`src/rtl/queue_b.sv`:
```
// Button-driven FIFO queue with debounced edge-pulse enqueue/dequeue.
// Optional macro QUEUE_OVERWRITE_EN: push on full overwrites the oldest entry.
module queue_b #(
  parameter int WIDTH = 8,
  parameter int AW    = 3
) (
  input  logic             clk,
  input  logic             reset,
  input  logic [WIDTH-1:0] Din,
  input  logic             push_btn,
  input  logic             pop_btn,
  output logic [WIDTH-1:0] Dout,
  output logic             empty,
  output logic             full,
  output logic [AW:0]      Count
);

  localparam int          DEPTH    = 1 << AW;
  localparam logic [AW:0] FULL_CNT = (AW+1)'(DEPTH);
  localparam logic [AW:0] CNT_ONE  = (AW+1)'(1);
  localparam logic [AW-1:0] PTR_ONE = AW'(1);

  logic             r_push_s1;
  logic             r_push_s2;
  logic             r_push_lock;
  logic             r_pop_s1;
  logic             r_pop_s2;
  logic             r_pop_lock;

  logic [WIDTH-1:0] r_mem [DEPTH];
  logic [AW-1:0]    r_wp;
  logic [AW-1:0]    r_rp;
  logic [AW:0]      r_cnt;
  logic [WIDTH-1:0] r_dout;

  logic             w_push;
  logic             w_pop;
  logic             w_empty;
  logic             w_full;
  logic             w_we;
  logic [AW-1:0]    w_wp_n;
  logic [AW-1:0]    w_rp_n;
  logic [AW:0]      w_cnt_n;
  logic [WIDTH-1:0] w_dout_n;

  // Lock is set by reset and only drops once the raw button is seen low,
  // so a press held across reset release never fires.
  always_ff @(negedge clk) begin
    if (reset) begin
      r_push_s1   <= 1'b0;
      r_push_s2   <= 1'b0;
      r_push_lock <= 1'b1;
      r_pop_s1    <= 1'b0;
      r_pop_s2    <= 1'b0;
      r_pop_lock  <= 1'b1;
    end else begin
      r_push_s1 <= push_btn;
      r_push_s2 <= r_push_s1;
      r_pop_s1  <= pop_btn;
      r_pop_s2  <= r_pop_s1;
      if (!push_btn) r_push_lock <= 1'b0;
      if (!pop_btn)  r_pop_lock  <= 1'b0;
    end
  end

  assign w_push  = r_push_s1 & ~r_push_s2 & ~r_push_lock;
  assign w_pop   = r_pop_s1  & ~r_pop_s2  & ~r_pop_lock;
  assign w_empty = (r_cnt == '0);
  assign w_full  = (r_cnt == FULL_CNT);

  always_comb begin
    w_we    = 1'b0;
    w_wp_n  = r_wp;
    w_rp_n  = r_rp;
    w_cnt_n = r_cnt;
    unique case ({w_push, w_pop})
      2'b10: begin
        if (!w_full) begin
          w_we    = 1'b1;
          w_wp_n  = r_wp + PTR_ONE;
          w_cnt_n = r_cnt + CNT_ONE;
        end
`ifdef QUEUE_OVERWRITE_EN
        else begin
          w_we   = 1'b1;
          w_wp_n = r_wp + PTR_ONE;
          w_rp_n = r_rp + PTR_ONE;
        end
`else
        else begin
          w_we = 1'b0;
        end
`endif
      end
      2'b01: begin
        if (!w_empty) begin
          w_rp_n  = r_rp + PTR_ONE;
          w_cnt_n = r_cnt - CNT_ONE;
        end
      end
      2'b11: begin
        w_we   = 1'b1;
        w_wp_n = r_wp + PTR_ONE;
        if (w_empty) w_cnt_n = CNT_ONE;
        else         w_rp_n  = r_rp + PTR_ONE;
      end
      default: begin
        w_we = 1'b0;
      end
    endcase
  end

  // Head comes from Din when this edge writes the slot it lands on.
  always_comb begin
    w_dout_n = '0;
    if (w_cnt_n != '0) begin
      if (w_we && (w_rp_n == r_wp)) w_dout_n = Din;
      else                          w_dout_n = r_mem[w_rp_n];
    end
  end

  always_ff @(negedge clk) begin
    if (!reset && w_we) r_mem[r_wp] <= Din;
  end

  always_ff @(negedge clk) begin
    if (reset) begin
      r_wp   <= '0;
      r_rp   <= '0;
      r_cnt  <= '0;
      r_dout <= '0;
    end else begin
      r_wp   <= w_wp_n;
      r_rp   <= w_rp_n;
      r_cnt  <= w_cnt_n;
      r_dout <= w_dout_n;
    end
  end

  assign Dout  = r_dout;
  assign Count = r_cnt;
  assign empty = w_empty;
  assign full  = w_full;

endmodule
```
`config.mk`:
```
export PLATFORM = ihp-sg13g2
export DESIGN_NAME = queue_b
export DESIGN_NICKNAME = d
export VERILOG_FILES = /design/src/rtl/queue_b.sv
export SDC_FILE = /design/constraint.sdc
export NUM_CORES = 1
export LEC_CHECK = 0
export BUFFER_PORTS_ARGS = -buffer_cell sg13g2_buf_2
export CAP_MARGIN = 25
export CORE_ASPECT_RATIO = 0.6
export CORE_MARGIN = 18
export CORE_UTILIZATION = 34
export CTS_BUF_LIST = sg13g2_buf_4
export DETAILED_ROUTE_END_ITERATION = 10
export SLEW_MARGIN = 20
export SYNTH_ARGS = -nofsm -noshare
export SYNTH_HDL_FRONTEND = slang
export SYNTH_SLANG_ARGS = --single-unit
```
`constraint.sdc`:
```
create_clock -name clk -period 1.45 [get_ports clk]
set_clock_uncertainty 0.15 [all_clocks]
set_input_delay 0.2175 -clock clk [delete_from_list [all_inputs] [get_ports clk]]
set_output_delay 0.2175 -clock clk [all_outputs]
set_load 0.01 [all_outputs]
```
# Yosys cells after proc, flatten, opt, wreduce, memory -nomap -nowiden
# Memories as Yosys holds them, arrays and structs flattened. A register that Yosys moved wholly into a read port is not among the register bits.
# Index checks and enable logic that the tools add are counted.
[word_totals]
ff_bits = 16
mem_bits_rw = 64
in_bits = 12
output_inout_bits = 14
wordCells = 48
memories = 1
[memory_table]
columns = ["name", "words", "width", "read_ports", "rd_clocked_by_memory_dff", "wr", "line", "source"]
rows = [
  ["r_mem", 8, 8, 1, 1, 1, "30", "logic [WIDTH-1:0] r_mem [DEPTH];"],
]
[op_classes]
n_addsub = 4
eq_ne = 5
mux = 12
bitwise_logic = 9
reduce_logical = 8
[op_table]
columns = ["cell", "count"]
rows = [
  ["2-to-1 mux 4 bit", 3],
  ["one-hot mux 4 bit (3 select lines)", 1],
  ["2-to-1 mux 3 bit", 3],
  ["adder 3 x 1 -> 3 bit, second input constant", 2],
  ["one-hot mux 3 bit (2 select lines)", 1],
  ["inverter 1 bit", 5],
  ["adder 4 x 1 -> 4 bit, second input constant", 1],
  ["AND 1 bit", 4],
  ["equality test 2 bit, second input constant", 2],
  ["equality test 4 bit, second input constant", 1],
  ["logical NOT 4 bit", 1],
  ["nonzero test 4 bit", 1],
  ["OR reduction 2 bit", 2],
  ["subtractor 4 x 1 -> 4 bit, second input constant", 1],
  ["2-to-1 mux 1 bit", 3],
  ["equality test 2 x 1 -> 1 bit, second input constant", 1],
  ["inequality test 2 bit, second input constant", 1],
  ["one-hot mux 1 bit (2 select lines)", 1],
  ["AND reduction 2 bit", 1],
  ["nonzero test 2 bit", 1],
  ["logical AND 1 bit", 1],
  ["logical NOT 1 bit", 1],
]

# Longest topological paths before layout
# Gate-level depths: netlist of run 1.
[depth]
ltp_word = 8
mapped_depth = 10
ltp_nobuf = 7

==> results.env, run 1 <==
CRITICAL_PATH_CLASS='flip-flop to output pin'
GRT_ANTENNA_BEFORE_REPAIR=0
CTS.HOLD.BUFFERS_ADDED=0
ROW_COUNT=32
YOSYSTOPAREACELL='dfrbpq_1'
END_KIND='output pin'
SLEW_VIOLATIONS=0
MOSTFREQUENTLAYOUTCELL='inv_1'
POST_DRT_VIA_CELL_RATIO=5.37
WORST_SKEW_PAIR.LATE_LATENCY_PS=280
FAILING_CHECKS='fanout limit, setup timing'
YOSYS_REGISTER_BITS=88
CP_MAX_FANOUT=2
PLACE.PORT_BUFFERS=25
SYNTH_CELLS=435
TIGHTESTPINTRANSITION_PS=308
AREA_GROWTH_PCT=34.3
DR.PASS1.ITERS=5
FLOORPLAN.INITIALDENSITY_PCT=34.8
CTS_BUFFER_DEPTH=2
GRTUSAGETOTAL_PCT=6.47
REPORT.FINAL.HOLD_VIOL_COUNT=0
DR_WL_METAL4_UM=723
FINAL_NET_COUNT=762
STATIC-LEAKAGE-POWER_nW=890
PEAKVDDDROP_uV=5120
P_PER_AREA_nW_PER_UM2=464
SLEW_HEADROOM_PCT=87.7
GRT_PASS1_WL_UM=28600
DIE_AREA_UM2=38500
YOSYSSEQAREASHARE_PCT=50.0
GRT_SETUP_UNREPAIRED='yes'
LAYOUT.CELLS.NON_FILLER=756
HOLDCRITPATHCLASS='flip-flop to flip-flop'
NUMCLOCKSINKS=88
WORST-ENDPOINT-ARRIVAL_PS=1550
RUN_STATUS='complete, but fails checks'
DETAILEDPLACE.WORSTSLACK_PS=-527
GLOBALPLACE.CONGESTION=0.453
DETAILED_PLACE_HPWL_UM=13900
ROOT_BUF_CELL='buf_4'
ANTENNADIODECOUNT=0
ROUTEDLENGTHMETAL2_UM=8710
CTS_TREE='done'
WORST_SETUP_HOLD_PATH_CLK_SLEW_PS=30
GRT_PASS1_VIAS=4212
CORE_REGION_UM2=24800
DRCVIOLATIONCOUNT=0
SYNTH.DISTINCT_CELLS=37
DIE_HEIGHT_UM=159
SYNTH_FLOP_CELL='dfrbpq_1'
FINAL_CORE_UTILIZATION_PCT=46.7
GRT_REMAINING_OVERFLOW=0
VIAS=4060
POST_SYNTH.CELL_AREA_AVG_UM2=19.8
WORST_SETUP_PATH_START_KIND='flip-flop'
WORST_HOLD_SLACK_PS=137
CP_REQUIRED_PS=1080
DETAILED_PLACE.AREA_UM2=10100
POSTROUTEWIRELENGTH_UM=18700
INITIALDRTVIOLATIONCOUNT=213
SYNTHESIS.AREA_UM2=8630
GRT_START_MAX_NET_PINS=17
YOSYS_WARNINGS=1
DETAIL_ROUTE.WL_PER_CELL_UM=24.8
SETUP-VIOLATIONS-FINAL=87
DR_WL_METAL3_UM=9300
POST-ROUTE-CELL-AREA_UM2=11600
LAYOUT-DRIVE-GT1-SHARE_PCT=19.8
DIE_X_UM=242
IO_PINS=26
CTS_INSERTED_BUFFERS=17
MAX_CAP_VIOLATIONS=0
DOMINANT_CELLS_BY_AREA_AFTER_SYNTHESIS='dfrbpq_1, mux2_1, mux4_1'
N_FILL_CELL=1468
NUM_TAP_CELLS=0
MOST-COMMON-LAYOUT-CELLS='inv_1, tiehi, dfrbpq_1'
FINAL.SETUP.WORST_SLACK_PS=-472
HTREE_NUM_LEVELS=4
YOSYSTOPAREACELLSHARE_PCT=50.0
NUMBER_OF_MAX_FANOUT_VIOLATIONS_IN_THE_FINAL_REPORT=1
POSTROUTEANTENNANETS=0
POST-PLACE-CELLS=620
==> power by group <==
| group | internal (mW) | switching, mW |
|---|---|---|
| combinational | 0.185 | 0.180 |
| sequential | 3.41 | 0.0484 |
| clock | 0.635 | 0.921 |
==> sequential cells by signal (all words and copies together) (netlist names) <==
register,count
r_push_s1,1
r_rp,3
r_wp,3
r_mem,64
r_pop_lock,1
r_pop_s2,1
r_push_s2,1
r_push_lock,1
r_pop_s1,1
Dout,8
Count,4
==> cells in the mapped netlist, types with 3 or more instances <==
cell / instances
and2_1: 8
nor4_2: 3
nor2b_1: 9
a21oi_1: 10
buf_8: 3
o21ai_1: 24
nand3b_1: 10
a21o_1: 7
mux4_1: 8
buf_2: 13
nor3_2: 9
nand2b_1: 10
a221oi_1: 13
a22oi_1: 14
nor3_1: 9
and3_1: 6
nor2_1: 29
dfrbpq_1: 88
nand3_1: 6
inv_1: 12
buf_16: 3
xnor2_1: 10
nand2_1: 29
mux2_1: 64
nor4_1: 4
buf_1: 19
==> routing by layer <==
metal	global-route usage (%)	vias to the layer above	part of all wire [%]
Metal1	-	2166	-
Metal2	14.2	1760	46
Metal3	11.9	134	50
Metal4	0.0113	0	3.9
Metal5	0	-	0
==> worst max-delay path, stage by stage (launching register included) <==
cell	delay, ps
dfrbpq_2	190
buf_1	80
or2_1	120
nor2_2	80
buf_2	100
==> kinds of logic after synthesis <==
| group | share of synthesized area [%] |
|---|---|
| and+or+nand+nor | 15.9 |
| DFF | 50.0 |
| muxes | 17.0 |
| AOI/OAI and AO/OA | 8.72 |
| buffers and inverters | 6.37 |
| xor gates and xnor gates | 2.02 |
| other | 0.0841 |
==> final timing paths <==
check	from	end	slack (ps)	depth (start not counted)
setup / recovery	Count[0]	full	-470	4
hold / removal	r_mem[3][0]	r_mem[3][0]	140	2
setup reg to reg	Count[2]	Dout[1]	-340	14
hold reg to reg	r_mem[3][0]	r_mem[3][0]	140	2
==> per-stage QoR <==
stage / power (mW) / setup TNS (ps)
floorplan: 3.95 / -21040
global placement: 4.05 / -35700
detailed placement: 4.06 / -36510
CTS: 5.35 / -12860
global route: 5.66 / -15200
finish: 5.38 / -14040
==> what timing repair did <==
action,in CTS,in global routing
pin swaps,23,18
endpoints found under the hold margin,0,0
setup buffers,13,16
gates resized for setup,43,36
endpoints found under the setup margin,88,88
==> area by class of cell <==
class                      count  area (µm²)  area share, %
clock inverter                96         523           4.51
multi-input combinational    294        3880           33.5
clock buffer                  17         247           2.13
timing repair buffer         161        1910           16.5
inverter                      12        67.1          0.579
tie                           88         639           5.51
sequential                    88        4320           37.3
No activity file was read; power rests on OpenSTA's default activity.
==> run 2, diff against run 1 <==
SKIP_CTS_REPAIR_TIMING = 1   (was not set)
==> results.env, run 2 (synthesized netlist as in run 1, its figures left out) <==
SLEW_VIOLATIONS=0
GRT_PASS1_WL_UM=28200
DETAILED_PLACE_HPWL_UM=13900
MOSTFREQUENTLAYOUTCELL='inv_1'
DR_WL_METAL4_UM=650
GRT_REMAINING_OVERFLOW=0
FLOORPLAN.INITIALDENSITY_PCT=34.8
GLOBALPLACE.CONGESTION=0.453
NUMBER_OF_MAX_FANOUT_VIOLATIONS_IN_THE_FINAL_REPORT=1
END_KIND='output pin'
START_POINT_OF_THE_WORST_HOLD_PATH='r_mem[3][0]'
CP_MAX_FANOUT=2
TIGHTESTPINTRANSITION_PS=287
CP_REQUIRED_PS=1080
POST-ROUTE-CELL-AREA_UM2=11300
DRCVIOLATIONCOUNT=0
LAYOUT.CELLS.NON_FILLER=743
REGTOREGSTARTPOINT='Count[2]'
CP-STARTPOINT='Count[0]'
TOTALPOWERFINAL_mW=5.36
CRIT_PATH_CELL_CHAIN='buf_1 -> or2_1 -> nor2_2 -> buf_2'
P_PER_AREA_nW_PER_UM2=476
WORST_SKEW_PAIR.LATE_LATENCY_PS=290
GRT_SETUP_UNREPAIRED='yes'
PEAKVDDDROP_uV=5140
POSTROUTEANTENNANETS=0
GRT_ANTENNA_BEFORE_REPAIR=0
ROUTEDLENGTHMETAL2_UM=8700
WORST_SETUP_PATH_START_KIND='flip-flop'
LARGEST_REGISTER_FF_COUNT=64
POST_DRT_VIA_CELL_RATIO=5.41
RUN_STATUS='complete, but fails checks'
NUM_TAP_CELLS=0
ROOT_BUF_CELL='buf_4'
DR.PASS1.ITERS=4
DETAIL_ROUTE.WL_PER_CELL_UM=25.0
DIE_HEIGHT_UM=159
IO_PINS=26
CTS_TREE='done'
MOST-COMMON-LAYOUT-CELLS='inv_1, tiehi, dfrbpq_1'
CRITICAL_PATH.MAX_STAGE_DELAY_PS=190
LARGEST_REGISTER='r_mem'
CORE_REGION_UM2=24800
ANTENNADIODECOUNT=0
VIAS=4020
DETAILEDPLACE.WORSTSLACK_PS=-527
ROW_COUNT=32
PLACE.PORT_BUFFERS=25
INITIALDRTVIOLATIONCOUNT=229
HTREE_NUM_LEVELS=4
REPORT.FINAL.HOLD_VIOL_COUNT=0
GRT_PASS1_VIAS=4178
WORST-ENDPOINT-ARRIVAL_PS=1540
POSTROUTEWIRELENGTH_UM=18600
CTS_INSERTED_BUFFERS=17
GRT_START_MAX_NET_PINS=17
FINAL.SETUP.WORST_SLACK_PS=-461
POST-PLACE-CELLS=620
CRITICAL_PATH_CLASS='flip-flop to output pin'
SLEW_HEADROOM_PCT=88.6
LAYOUT-DRIVE-GT1-SHARE_PCT=17.9
AREA_GROWTH_PCT=30.6
HOLDCRITPATHCLASS='flip-flop to flip-flop'
CRITPATHSLOWESTCELL='dfrbpq_2'
SETUP-VIOLATIONS-FINAL=87
WORST_SETUP_HOLD_PATH_CLK_SLEW_PS=30
CTS_BUFFER_DEPTH=2
FAILING_CHECKS='fanout limit, setup timing'
DIE_AREA_UM2=38500
STATIC-LEAKAGE-POWER_nW=903
GRTUSAGETOTAL_PCT=6.41
NUMCLOCKSINKS=88
DIE_X_UM=242
FINAL_NET_COUNT=749
DETAILED_PLACE.AREA_UM2=10100
DR_WL_METAL3_UM=9210
MAX_CAP_VIOLATIONS=0
## run 2: cell count changes in the layout (fill, tap and decap cells not counted)
cell,change
buf_8,-9
nor3_1,+4
nor3_2,-4
buf_1,-3
buf_2,-2
buf_4,+2
nor2_1,+2
nor2_2,-2
buf_16,-1
nor4_1,+1
nor4_2,-1
## run 2: cell type report
class | count | area, µm²
inverters | 12 | 67.1
repair buffers | 148 | 1640
flip-flops and latches | 88 | 4320
clock buffers | 17 | 247
fillers | 1490 | 13500
tie cells | 88 | 639
clock inverters | 96 | 523
multi-input cells | 294 | 3840
## run 2: report_power, final
group          internal [mW]  switching [mW]
sequential              3.41          0.0476
combinational          0.175           0.175
clock                  0.635           0.920
## run 2: metrics by stage
| stage | setup TNS (ps) | hold slack, ps | utilization, % |
|---|---|---|---|
| 2_1_floorplan | -21040 | 110 | - |
| 3_3_place_gp | -35700 | 121 | 40.9 |
| 3_5_place_dp | -36510 | 132 | 40.9 |
| 4_1_cts | -17190 | 140 | 44.0 |
| 5_1_grt | -16150 | 161 | 45.5 |
| 6_report | -14770 | 137 | 45.5 |
## run 2: worst paths after layout
kind	end	slack [ps]	depth (start not counted)
worst max-delay path	full	-460	4
worst min-delay path	r_mem[3][0]	140	2
worst max register to register	Dout[2]	-370	13
worst min register to register	r_mem[3][0]	140	2
## run 2: metal layers
metal | share of wire, % | vias up | track usage [%]
Metal3 | 50 | 136 | 11.8
Metal2 | 47 | 1739 | 13.8
Metal5 | 0.16 | - | 0
Metal4 | 3.5 | 6 | 0.192
Metal1 | - | 2139 | -
## run 2: critical path, delay by kind of cell (launching register included)
kind	cells	cell delay [ps]
buffers and inverters	2	170
flip-flops	1	190
AND/OR/NAND/NOR	2	190
